[src/rtl/spi_frame_decoder.sv]
// SPI command frame decoder for the inverter control port.
// Frames are HEADER, CMD, DATA, CSUM. Writes update the control registers
// and reads return a register (or live status) on the next SPI transfer.
// tx_byte carries the response for the byte the master shifts next.
module spi_frame_decoder #(
    parameter logic [7:0]  HEADER  = 8'hA5,
    parameter logic [15:0] TIMEOUT = 16'd50000
) (
    input  logic       clk,
    input  logic       rst,
    input  logic [7:0] rx_byte,
    input  logic       rx_valid,
    input  logic [7:0] status_in,
    output logic [7:0] tx_byte,
    output logic [7:0] ctrl_reg,
    output logic [7:0] duty_reg,
    output logic [7:0] freq_reg,
    output logic       frame_ok,
    output logic       frame_err
);

    typedef enum logic [1:0] {
        IDLE = 2'd0,
        CMD  = 2'd1,
        DATA = 2'd2,
        CSUM = 2'd3
    } state_t;

    localparam logic [7:0] RESP_ACK = 8'h01;
    localparam logic [7:0] RESP_NAK = 8'hEE;

    state_t      state;
    logic        rx_valid_p0;
    logic        strb_p1;
    logic [7:0]  byte_p1;
    logic [7:0]  csum_acc;
    logic [7:0]  cmd_byte;
    logic [7:0]  data_byte;
    logic [15:0] tmo_cnt;

    // Running checksum: 8-bit add that wraps on overflow.
    function automatic logic [7:0] csum_add(input logic [7:0] acc, input logic [7:0] b);
        csum_add = acc + b;
    endfunction

    // Read-back mux; address 3 is the live status input.
    function automatic logic [7:0] read_data(input logic [1:0] addr,
                                             input logic [7:0] c,
                                             input logic [7:0] d,
                                             input logic [7:0] f,
                                             input logic [7:0] s);
        case (addr)
            2'd0:    read_data = c;
            2'd1:    read_data = d;
            2'd2:    read_data = f;
            default: read_data = s;
        endcase
    endfunction

    // Stage p0 -> p1: rising-edge detect on rx_valid, byte captured with the strobe.
    always_ff @(posedge clk or negedge rst) begin
        if (!rst) begin
            rx_valid_p0 <= 1'b0;
            strb_p1     <= 1'b0;
            byte_p1     <= 8'h00;
        end else begin
            rx_valid_p0 <= rx_valid;
            strb_p1     <= rx_valid & ~rx_valid_p0;
            byte_p1     <= rx_byte;
        end
    end

    // Stage p1 -> outputs: frame FSM, checksum, timeout and registered responses.
    always_ff @(posedge clk or negedge rst) begin
        if (!rst) begin
            state     <= IDLE;
            tx_byte   <= 8'h00;
            ctrl_reg  <= 8'h00;
            duty_reg  <= 8'h00;
            freq_reg  <= 8'h00;
            frame_ok  <= 1'b0;
            frame_err <= 1'b0;
            csum_acc  <= 8'h00;
            cmd_byte  <= 8'h00;
            data_byte <= 8'h00;
            tmo_cnt   <= 16'd0;
        end else begin
            frame_ok  <= 1'b0;
            frame_err <= 1'b0;
            if (strb_p1) begin
                // A strobe always wins over a coincident timeout.
                tmo_cnt <= 16'd0;
                case (state)
                    IDLE: begin
                        if (byte_p1 == HEADER) begin
                            state    <= CMD;
                            csum_acc <= byte_p1;
                            tx_byte  <= 8'h00;
                        end
                    end
                    CMD: begin
                        state    <= DATA;
                        csum_acc <= csum_add(csum_acc, byte_p1);
                        cmd_byte <= byte_p1;
                        tx_byte  <= byte_p1[7] ?
                                    read_data(byte_p1[1:0], ctrl_reg, duty_reg, freq_reg, status_in) :
                                    8'h00;
                    end
                    DATA: begin
                        state     <= CSUM;
                        csum_acc  <= csum_add(csum_acc, byte_p1);
                        data_byte <= byte_p1;
                        tx_byte   <= 8'h00;
                    end
                    default: begin
                        state <= IDLE;
                        // Status (address 3) is read-only; writing it is a frame error.
                        if ((csum_acc == byte_p1) && (cmd_byte[7] || (cmd_byte[1:0] != 2'd3))) begin
                            frame_ok <= 1'b1;
                            tx_byte  <= RESP_ACK;
                            if (!cmd_byte[7]) begin
                                case (cmd_byte[1:0])
                                    2'd0:    ctrl_reg <= data_byte;
                                    2'd1:    duty_reg <= data_byte;
                                    2'd2:    freq_reg <= data_byte;
                                    default: ;
                                endcase
                            end
                        end else begin
                            frame_err <= 1'b1;
                            tx_byte   <= RESP_NAK;
                        end
                    end
                endcase
            end else if (state == IDLE) begin
                tmo_cnt <= 16'd0;
            end else if (tmo_cnt == TIMEOUT) begin
                state     <= IDLE;
                frame_err <= 1'b1;
                tx_byte   <= 8'h00;
                tmo_cnt   <= 16'd0;
            end else begin
                tmo_cnt <= tmo_cnt + 16'd1;
            end
        end
    end

endmodule

[config.mk]
export PLATFORM = ihp-sg13g2
export DESIGN_NAME = spi_frame_decoder
export DESIGN_NICKNAME = d
export VERILOG_FILES = /design/src/rtl/spi_frame_decoder.sv
export SDC_FILE = /design/constraint.sdc
export NUM_CORES = 1
export LEC_CHECK = 0
export BUFFER_PORTS_ARGS = -buffer_cell sg13g2_buf_2
export CORE_AREA = 25 25 189 192
export CTS_CLUSTER_SIZE = 7
export DETAILED_ROUTE_END_ITERATION = 10
export DIE_AREA = 0 0 214 217
export SYNTH_ARGS = -nofsm -noshare
export SYNTH_HDL_FRONTEND = slang
export SYNTH_SLANG_ARGS = --single-unit
export TNS_END_PERCENT = 100
[constraint.sdc]
create_clock -name clk -period 1.6 [get_ports clk]
set_clock_uncertainty 0.05 [all_clocks]
set_input_delay 0.48 -clock clk [delete_from_list [all_inputs] [get_ports clk]]
set_output_delay 0.48 -clock clk [all_outputs]
set_load 0.02 [all_outputs]
[ihp-sg13g2_excerpts/config.mk]
# Some lines of ihp-sg13g2/config.mk
# A value set with ?= is a default, which the design's own settings replace.
export DONT_USE_CELLS += \
sg13g2_lgcp_1 \
sg13g2_sighold \
sg13g2_slgcp_1 \
sg13g2_dfrbp_2
export IO_PLACER_V ?= Metal2
export IO_PLACER_H ?= Metal3
export CORE_MARGIN ?= 17.5
export PLACE_DENSITY ?= 0.65
export MIN_ROUTING_LAYER    ?= Metal2
export MAX_ROUTING_LAYER    ?= Metal5
[ihp-sg13g2_excerpts/tech.lef]
# Some lines of ihp-sg13g2/lef/sg13g2_tech.lef
LAYER Metal1
  TYPE ROUTING ;
  DIRECTION HORIZONTAL ;
  PITCH 0.42 ;
  WIDTH 0.16 ;
END Metal1
LAYER Metal2
  TYPE ROUTING ;
  DIRECTION VERTICAL ;
  PITCH 0.48 ;
  WIDTH 0.20 ;
END Metal2
LAYER Metal3
  TYPE ROUTING ;
  DIRECTION HORIZONTAL ;
  PITCH 0.42 ;
  WIDTH 0.20 ;
END Metal3
LAYER Metal4
  TYPE ROUTING ;
  DIRECTION VERTICAL ;
  PITCH 0.48 ;
  WIDTH 0.20 ;
END Metal4
LAYER Metal5
  TYPE ROUTING ;
  DIRECTION HORIZONTAL ;
  PITCH 0.42 ;
  WIDTH 0.20 ;
END Metal5
# Some lines of ihp-sg13g2/lef/sg13g2_stdcell.lef
SITE CoreSite
  CLASS CORE ;
  SIZE 0.48 BY 3.78 ;
END CoreSite
[ihp-sg13g2_excerpts/setRC.tcl]
# Some lines of ihp-sg13g2/setRC.tcl
# kohm/um and pF/um, for estimates until the routed wires are extracted.
set_layer_rc -layer Metal2 -resistance 2.53519E-03 -capacitance 1.69121E-04
set_layer_rc -layer Metal3 -resistance 1.54329E-03 -capacitance 1.82832E-04
set_layer_rc -layer Metal4 -resistance 6.31424E-04 -capacitance 1.66454E-04
set_layer_rc -layer Metal5 -resistance 6.84051E-04 -capacitance 8.57431E-05
set_wire_rc -signal -resistance 2.07259E-03 -capacitance 1.73072E-04
set_wire_rc -clock -resistance 2.48603E-03 -capacitance 1.44812E-04
[ihp-sg13g2_excerpts/cells.lib]
/* An excerpt, not the whole library; the values are those that the flow read. It holds, for a
   selection of cell families, the type with the most instances after synthesis of the first run. It
   also covers part of the worst setup path after layout of the first run. Delay tables are given
   for some arcs of that path, cut to the rows and columns near its slews and loads. Where several
   tables fit an arc's edges, the slowest sets its delay; tables that set no delay on this path are
   left out. The other tables are samples, cut to their first index points. Other cells, attributes
   and tables are omitted. */
/* ihp-sg13g2/lib/sg13g2_stdcell_typ_1p20V_25C.lib */
library (sg13g2_stdcell_typ_1p20V_25C) {
  delay_model : table_lookup;
  capacitive_load_unit (1,pf);
  leakage_power_unit : "1pW";
  time_unit : "1ns";
  voltage_unit : "1V";
  nom_temperature : 25;
  nom_voltage : 1.2;
  operating_conditions (sg13g2_stdcell_typ_1p20V_25C) {
    process : 1;
    temperature : 25;
    voltage : 1.2;
  }
  lu_table_template (TIMING_DELAY_7x7ds1) {
    variable_1 : input_net_transition;
    variable_2 : total_output_net_capacitance;
  }
  power_lut_template (passive_POWER_7x1ds1) {
    variable_1 : input_transition_time;
  }
  cell (sg13g2_a21o_1) {
    area : 12.7008;
    pin (X) {
      direction : "output";
      function : "((A1*A2)+B1)";
      max_capacitance : 0.3;
      timing () {
        related_pin : "A2";
        timing_sense : positive_unate;
        timing_type : combinational;
        when : "!B1";
        cell_fall (TIMING_DELAY_7x7ds1) {
          index_1 ("0.0186, 0.0966");
          index_2 ("0.001, 0.0234");
          values ( \
            "0.100553, 0.165033", \
            "0.131804, 0.196942" \
          );
        }
      }
    }
    pin (A1) {
      direction : "input";
      capacitance : 0.00271758;
    }
    pin (A2) {
      direction : "input";
      capacitance : 0.00280734;
    }
    pin (B1) {
      direction : "input";
      capacitance : 0.00263163;
    }
  }
  cell (sg13g2_dfrbpq_1) {
    area : 48.9888;
    cell_leakage_power : 510.516;
    pin (Q) {
      direction : "output";
      function : "IQ";
      max_capacitance : 0.3;
      timing () {
        related_pin : "CLK";
        timing_sense : non_unate;
        timing_type : rising_edge;
        cell_fall (TIMING_DELAY_7x7ds1) {
          index_1 ("0.0186, 0.0966");
          index_2 ("0.001, 0.0234, 0.039");
          values ( \
            "0.154285, 0.209118, 0.243731", \
            "0.191894, 0.246853, 0.281603" \
          );
        }
      }
    }
    pin (CLK) {
      direction : "input";
      capacitance : 0.00276968;
      internal_power () {
        rise_power (passive_POWER_7x1ds1) {
          index_1 ("0.0186, 0.0966");
          values ( \
            "0.0110468, 0.0106605" \
          );
        }
      }
    }
    pin (D) {
      direction : "input";
      capacitance : 0.00141962;
    }
    pin (RESET_B) {
      direction : "input";
      capacitance : 0.00508666;
    }
    ff (IQ,IQN) {
      clear : "RESET_B'";
      clocked_on : "CLK";
      next_state : "D";
    }
  }
  cell (sg13g2_nand2_1) {
    area : 7.2576;
    cell_leakage_power : 81.2456;
    pin (Y) {
      direction : "output";
      function : "!(A*B)";
      max_capacitance : 0.3;
    }
    pin (A) {
      direction : "input";
      capacitance : 0.00288593;
    }
    pin (B) {
      direction : "input";
      capacitance : 0.00297812;
    }
  }
  cell (sg13g2_nand2b_2) {
    area : 14.5152;
    pin (Y) {
      direction : "output";
      function : "!(!A_N*B)";
      max_capacitance : 0.6;
      timing () {
        related_pin : "B";
        timing_sense : negative_unate;
        timing_type : combinational;
        cell_fall (TIMING_DELAY_7x7ds1) {
          index_1 ("0.0186, 0.0966, 0.174");
          index_2 ("0.001, 0.0468, 0.078");
          values ( \
            "0.0274965, 0.129096, 0.195818", \
            "0.0485484, 0.170376, 0.237851", \
            "0.0602434, 0.206255, 0.277839" \
          );
        }
      }
    }
    pin (A_N) {
      direction : "input";
      capacitance : 0.00219968;
    }
    pin (B) {
      direction : "input";
      capacitance : 0.00561566;
    }
  }
  cell (sg13g2_nor2_1) {
    area : 7.2576;
    cell_leakage_power : 82.9235;
    pin (Y) {
      direction : "output";
      function : "!(A+B)";
      max_capacitance : 0.3;
    }
    pin (A) {
      direction : "input";
      capacitance : 0.00304068;
    }
    pin (B) {
      direction : "input";
      capacitance : 0.00291906;
    }
  }
  cell (sg13g2_or2_2) {
    area : 10.8864;
    pin (X) {
      direction : "output";
      function : "(A+B)";
      max_capacitance : 0.6;
      timing () {
        related_pin : "A";
        timing_sense : positive_unate;
        timing_type : combinational;
        cell_fall (TIMING_DELAY_7x7ds1) {
          index_1 ("0.0186, 0.0966, 0.174, 0.3294");
          index_2 ("0.001, 0.0468");
          values ( \
            "0.120569, 0.199018", \
            "0.151225, 0.230196", \
            "0.174911, 0.254961", \
            "0.212216, 0.295897" \
          );
        }
      }
    }
    pin (A) {
      direction : "input";
      capacitance : 0.00245609;
    }
    pin (B) {
      direction : "input";
      capacitance : 0.00228363;
    }
  }
}
# Use of the excerpt's cells after synthesis of the first run
[synth_cell_usage]
columns = ["lib_cell", "count", "total_area_um2"]
rows = [
  ["dfrbpq_1", 81, 3968.1],
  ["nor2_1", 43, 312.1],
  ["nand2_1", 31, 225.0],
  ["a21o_1", 7, 88.9],
  ["nand2b_2", 1, 14.5],
  ["or2_2", 1, 10.9],
  ["other types (27)", 197, 2474.4],
  ["all cells", 361, 7093.9],
]

# Slew, load and delay along the final worst setup path of the first run
# Loads are pin plus wire capacitance. Wire resistance can move a delay away from a plain table lookup.
[layout_launch]
path_type = "flip-flop to flip-flop"
launch_clk_at_ns = 0.2866
[layout_arcs]
columns = ["lib_cell", "arc", "edge_in_out", "wire_delay_in_ns", "in_slew_ns", "fanout", "load_pF", "cell_delay_ns", "t_out_ns"]
rows = [
  ["dfrbpq_1", "CLK->Q", "rise->fall", 0.0000, 0.0273, 5, 0.0302, 0.2283, 0.5149],
  ["or2_2", "A->X", "fall->fall", 0.0003, 0.0982, 5, 0.0211, 0.1862, 0.7014],
  ["a21o_1", "A2->X", "fall->fall", 0.0001, 0.0587, 1, 0.0063, 0.1318, 0.8334],
  ["nor4_2", "D->Y", "fall->rise", 0.0000, 0.0361, 2, 0.0112, 0.1298, 0.9632],
  ["nor2b_2", "B_N->Y", "rise->rise", 0.0002, 0.1596, 2, 0.0109, 0.1665, 1.1299],
  ["nand2b_2", "B->Y", "rise->fall", 0.0002, 0.0753, 3, 0.0212, 0.0939, 1.2240],
  ["nor3_2", "A->Y", "fall->rise", 0.0001, 0.0809, 2, 0.0157, 0.1562, 1.3803],
  ["buf_2", "A->X", "rise->rise", 0.0002, 0.1316, 2, 0.0179, 0.1309, 1.5114],
  ["mux2_1", "S->X", "rise->fall", 0.0003, 0.0500, 1, 0.0018, 0.1544, 1.6661],
]
[layout_capture]
arrival_time_ns = 1.6661
required_time_ns = 1.7224
setup_slack_ns = 0.0564

==> out/qor.csv, run 1 <==
stage,metric,value,unit
global_routing,track_usage,4.07,%
drt,wire_per_inst,28.7,um
floorplanning,die_h,217,um
global_routing,grt_pass1_wl,21.6,mm
place,portBuffers,52,
setup_path,worstPathCellList,or2_2 > a21o_1 > nor4_2 > nor2b_2 > nand2b_2 > nor3_2 > buf_2 > mux2_1,
timing,setup_viol,0,
floorplanning,dieWidth,214,um
place,post-dp-hpwl,11.1,mm
global_routing,grt_max_degree,17,
layout,final_cell_mix,"dfrbpq_1 (76), buf_2 (57), nor2_1 (43), buf_1 (42), inv_1 (38)",
floorplanning,nWellTaps,0,
layout,multi_input_area,2900,um^2
timing,drv_slew,0,
synth,yosysWarnings,1,
floorplanning,dieArea,46400,um^2
drt,viasPerCell,6.10,
run_status,violations,max-fanout violations,
drt,antenna_left,0,
setup_path,cpPeakStageDelay,0.23,ns
floorplanning,start_util,26.7,%
timing,post-route-period-util,96.5,%
drt,metal2Wirelength,7.40,mm
timing,fin_crit,1.54,ns
timing,fin_ws,0.0564,ns
drt,wl,13.9,mm
drt,drc,0,
setup_path,worstPathArrival,1.67,ns
timing,max_freq,0.648,GHz
layout,nets,491,
synth,synth.avg_cell_area,19.7,um^2
timing,tightest_slew,0.264,ns
synth,seq_area_frac_synth,55.9,%
setup_path,worst_setup_path_end_kind,register,
layout,largest_register_ffs,16,
pwr,leakage,1170,nW
global_routing,use_metal2,9.45,%
global_routing,grt_pass1_vias,3212,
run_status,status,"finished, violations left",
layout,synthToLayoutAreaGrowth,23.1,%
setup_path,critPathRequiredTime,1.72,ns
global_routing,use_metal3,6.93,%
clock_tree,cts_tree,done,
drt,vias,2958,
clock_tree,clk_path_buf_depth,2,
layout,fillers,1698,
setup_path,crit_slowest_cell,dfrbpq_1,
clock_tree,postCtsHoldBufs,0,
layout,final_common_cell,dfrbpq_1,
setup_path,critPathTopFamily,simple AND/OR/NAND/NOR gates,
global_routing,antenna_found_initial,0,
run,drv_cap,0,
timing,rsz0062_at_grt,yes,
place,post-place-ws,0.0140,ns
floorplanning,rows,43,
synth,syn_inst,361,
layout,seqCellArea,3980,um^2
floorplanning,coreArea,26500,um^2
timing,drv_fanout,1,
drt,drt-pass1-iter-count,4,
timing,hold_viol_final,0,
clock_tree,clkSinkCount,81,
pwr,pwr_density_cell,758,nW/um^2
layout,drive_gt1_share,18.8,%
setup_path,worstSetupPathType,register to register,
clock_tree,clkLatencyLatePin,0.30,ns
place,gp_congestion,0.508,
drt,wl_metal3,6.33,mm
clock_tree,numCtsBuffers,17,
layout,utilization,32.9,%
clock_tree,cts_htree_levels,4,
drt,wl_metal4,183,um
clock_tree,cts_root_buffer,buf_8,
pwr,peakVddDrop,19.1,mV
place,dpl-instance-area,7810,um^2
synth,syn_area,7090,um^2
global_routing,grt_busiest_layer,Metal2,
global_routing,grt_overflow,0,
synth,ys_types,33,
layout,top_register,tmo_cnt,
layout,antennaDiodeCount,0,
synth,yosys_register_bits,81,
synth,synth_nets,380,
global_routing,grtUsagemetal4,0.139,%
setup_path,critPathLaunchType,register,
clock_tree,clk_pin_slew,0.03,ns
setup_path,critical_path_peak_fanout,5,
floorplanning,ios,53,
setup_path,critPathBufInv,1,
layout,postLayoutCellArea,8740,um^2
timing,relSlewSlack,89.5,%
worst_hold_path,hold_path_class,register to register,
drt,drt_iter0_markers,123,
## cells in the mapped netlist
cell       n  area [um^2]
and4_1     3         43.5
dfrbpq_1  81         3970
a221oi_1   4         58.1
nand2_1   31          225
mux4_1     8          305
nor4_2     1         21.8
nor2_1    43          312
a21oi_1   13          118
and2_1     8         72.6
nor3_2     3         49.0
buf_2      2         18.1
a21o_1     7         88.9
buf_8      1         23.6
nor4_1     2         21.8
nor3_1     5         45.4
xor2_1    13          189
xnor2_1   13          189
inv_1     23          125
nor2b_2    1         12.7
nand2b_2   1         14.5
or2_1      3         27.2
nor2b_1    2         18.1
o21ai_1   18          163
nand2b_1   5         45.4
nand3b_1   2         25.4
nand3_1    9         81.6
mux2_1    29          526
buf_1      7         50.8
buf_4      1         14.5
nand4_1    8         87.1
or2_2      1         10.9
a22oi_1   12          130
and3_1     1         12.7
## layer usage
metal,vias up,part of all wire (%)
Metal1,1556,-
Metal2,1360,53
Metal3,38,45
Metal4,4,1.3
Metal5,-,0.036
## worst paths after layout
| path | startpoint | end | slack [ns] | cells past startpoint |
|---|---|---|---|---|
| max | byte_p1[2] | duty_reg[0] | 0.06 | 8 |
| max reg2reg | byte_p1[2] | duty_reg[0] | 0.06 | 8 |
| min reg2reg | rx_valid_p0 | strb_p1 | 0.18 | 1 |
| max in group asynchronous | rst | tmo_cnt[1] | 0.70 | 3 |
| min | rx_valid_p0 | strb_p1 | 0.18 | 1 |
| min in group asynchronous | rst | freq_reg[3] | 0.39 | 1 |
## kinds of logic after synthesis
logic type / share of synthesized area, %
simple gates: 15.9
compound gates: 7.87
xor+xnor: 5.32
buf+inv: 3.27
mux: 11.7
flops: 55.9
## stage by stage
stage,hold slack (ns),power (mW),std cells,TNS [ns]
floorplan,0.164,4.08,361,0
global placement,0.176,4.40,447,0
detailed placement,0.178,4.44,447,0
CTS,0.188,6.65,479,0
global route,0.191,6.90,485,-0.0714
finish,0.182,6.62,485,0
## final cells by class
cell class              count  share of cell area (%)
clock buffers              17                    8.58
clock inverters            15                   0.935
inverters                  23                    1.43
multi-input cells         246                    33.3
flip-flops and latches     81                    45.5
repair buffers            103                    10.3
## where the power goes
group	switching (mW)	internal (mW)
clock network	0.667	1.52
registers	0.216	3.21
logic	0.575	0.431
total	1.46	5.16
## repair_timing
item / CTS / global route
endpoints found under the setup margin: 0 / 26
resized for setup: 0 / 13
setup buffers: 0 / 6
No activity file was read; power rests on OpenSTA's default activity.
==> run 2, diff against run 1 <==
--- a/config.mk
+++ b/config.mk
@@ -5,11 +5,11 @@
 export SDC_FILE = /design/constraint.sdc
 export NUM_CORES = 1
 export LEC_CHECK = 0
+export ABC_AREA = 1
 export BUFFER_PORTS_ARGS = -buffer_cell sg13g2_buf_2
-export CORE_AREA = 25 25 189 192
-export CTS_CLUSTER_SIZE = 7
+export CORE_AREA = 25 25 183 186
 export DETAILED_ROUTE_END_ITERATION = 10
-export DIE_AREA = 0 0 214 217
+export DIE_AREA = 0 0 208 211
 export SYNTH_ARGS = -nofsm -noshare
 export SYNTH_HDL_FRONTEND = slang
 export SYNTH_SLANG_ARGS = --single-unit
==> out/qor.csv, run 2 <==
stage,metric,value,unit
run_status,status,"finished, violations left",
run_status,violations,max-fanout violations,
synth,synth_top_cell_by_area,dfrbpq_1,
timing,relSlewSlack,90.6,%
drt,vias,3098,
timing,drv_slew,0,
timing,fin_crit,1.55,ns
layout,stdcell_count,522,
floorplanning,dieWidth,208,um
global_routing,grt_pass1_wl,20.7,mm
clock_tree,clkSinkCount,81,
clock_tree,clkLatencyLatePin,0.29,ns
synth,seq_area_frac_synth,59.9,%
synth,synthTopCellsByArea,"dfrbpq_1 (60%), nand2_1 (7.5%), o21ai_1 (5.5%)",
place,post-dp-hpwl,10.4,mm
timing,hold_viol_final,0,
synth,syn_inst,390,
setup_path,critical_path_peak_fanout,4,
layout,antennaDiodeCount,0,
place,portBuffers,52,
drt,wire_per_inst,26.4,um
timing,drv_fanout,1,
timing,rsz0062_at_grt,yes,
floorplanning,start_util,26.5,%
synth,synth_top_flop_cell,dfrbpq_1,
timing,setup_viol,0,
timing,tightest_slew,0.236,ns
synth,synth.avg_cell_area,17.0,um^2
global_routing,grt_pass1_vias,3053,
synth,yosysWarnings,1,
place,post-place-ws,0.0181,ns
drt,drt-pass1-iter-count,4,
setup_path,worstSetupPathType,register to register,
setup_path,critPathLaunchType,register,
layout,synthToLayoutAreaGrowth,25.4,%
clock_tree,clk_path_buf_depth,2,
synth,synth_most_common_cell,dfrbpq_1,
layout,final_cell_mix,"dfrbpq_1 (74), nand2_1 (66), buf_2 (62), inv_1 (58), buf_1 (46)",
global_routing,antenna_found_initial,0,
worst_hold_path,hold_path_class,register to register,
synth,synthTopCellsByCount,"dfrbpq_1 (81), nand2_1 (68), inv_1 (43)",
drt,drc,0,
layout,top_register,tmo_cnt,
clock_tree,cts_htree_levels,4,
drt,drt_iter0_markers,154,
timing,max_freq,0.647,GHz
clock_tree,cts_tree,done,
global_routing,grt_overflow,0,
layout,utilization,33.2,%
setup_path,reg2reg_depth,10,
floorplanning,ios,53,
clock_tree,clk_pin_slew,0.03,ns
timing,tns,0,ns
layout,drive_gt1_share,20.5,%
pwr,leakage,1090,nW
pwr,pwr_density_cell,796,nW/um^2
timing,fin_ws,0.0545,ns
drt,wl,13.8,mm
synth,yosys.area.top_type_share,59.9,%
clock_tree,numCtsBuffers,17,
run,drv_cap,0,
floorplanning,dieArea,43900,um^2
clock_tree,cts_root_buffer,buf_8,
floorplanning,nWellTaps,0,
layout,largest_register_ffs,16,
worst_hold_path,holdPathStages,1,
synth,syn_area,6620,um^2
place,gp_congestion,0.502,
drt,antenna_left,0,
pwr,power,6.61,mW
drt,viasPerCell,5.93,
floorplanning,die_h,211,um
layout,final_common_cell,dfrbpq_1,
synth,yosys_register_bits,81,
place,dp_cells,472,
floorplanning,rows,42,
synth,synth_nets,409,
layout,nets,528,
pwr,peakVddDrop,23.5,mV
global_routing,grt_max_degree,17,
synth,ys_types,28,
setup_path,worstPathArrival,1.67,ns
setup_path,worst_setup_path_end_kind,register,
floorplanning,coreArea,25000,um^2
timing,post-route-period-util,96.6,%
global_routing,track_usage,4.16,%
setup_path,critPathRequiredTime,1.72,ns
[run 2: changes by cell type after synthesis, sizes merged, moves of 11 or more]
cell / before / now
inv: 23 / 44
nand2: 31 / 73
xnor2: 13 / 2
mux2: 29 / 0
o21ai: 18 / 40
nor3: 8 / 21
[run 2: path summary, 6_finish.rpt]
kind                             startpoint     endpoint  slack (ns)
max in group asynchronous               rst  duty_reg[4]        0.73
worst min register to register  rx_valid_p0      strb_p1        0.18
worst min-delay path            rx_valid_p0      strb_p1        0.18
worst max register to register   byte_p1[3]  duty_reg[5]        0.05
worst max-delay path             byte_p1[3]  duty_reg[5]        0.05
min in group asynchronous               rst   tmo_cnt[7]        0.35
[run 2: critical path: stages (launching register included)]
cell and delay [ns]:
dfrbpq_1 0.22, xor2_1 0.13, nor4_2 0.17, nand4_1 0.19
nor2b_2 0.09, and2_1 0.13, nand3_1 0.14, buf_1 0.12
buf_1 0.10, nand2_1 0.05, o21ai_1 0.05
[run 2: kinds of logic (layout without fill, tap and decap cells)]
kind of cell / after synthesis / count (layout) / share of synthesized area [%]
buf+inv: 54 / 186 / 5.42
simple gates: 165 / 165 / 20.6
flops: 81 / 81 / 59.9
xor+xnor: 9 / 9 / 1.97
compound gates: 81 / 81 / 12.1
[run 2: cell type report]
class / instances / area, um^2
Timing Repair Buffer: 110 / 925
Multi-Input combinational cell: 255 / 2330
Clock inverter: 15 / 81.6
Fill cell: 1627 / 16700
Sequential cell: 81 / 3980
Inverter: 44 / 241
Clock buffer: 17 / 749
[run 2: what timing repair did]
item | 4_1_cts | 5_1_grt
setup buffers | 0 | 18
gates resized for setup | 0 | 17
endpoints found under the setup margin | 0 | 33
hold buffers | 0 | 0
[run 2: layer usage]
metal | vias up | GRT usage, % | wire length, um
Metal3 | 63 | 6.56 | 6130
Metal4 | 0 | 0 | 478
Metal1 | 1609 | - | -
Metal5 | - | 0 | 0
Metal2 | 1426 | 10.5 | 7160
[run 2: where the power goes]
part / internal [mW] / switching, mW / total [mW]
combinational: 0.369 / 0.634 / 1.00
sequential: 3.26 / 0.153 / 3.41
clock: 1.52 / 0.673 / 2.20
[run 2: through the flow]
| stage | hold slack [ns] | cell area [um^2] |
|---|---|---|
| 2_1_floorplan | 0.164 | 6620 |
| 3_3_place_gp | 0.169 | 7280 |
| 3_5_place_dp | 0.169 | 7280 |
| 4_1_cts | 0.191 | 8120 |
| 5_1_grt | 0.193 | 8300 |
| 6_report | 0.178 | 8300 |
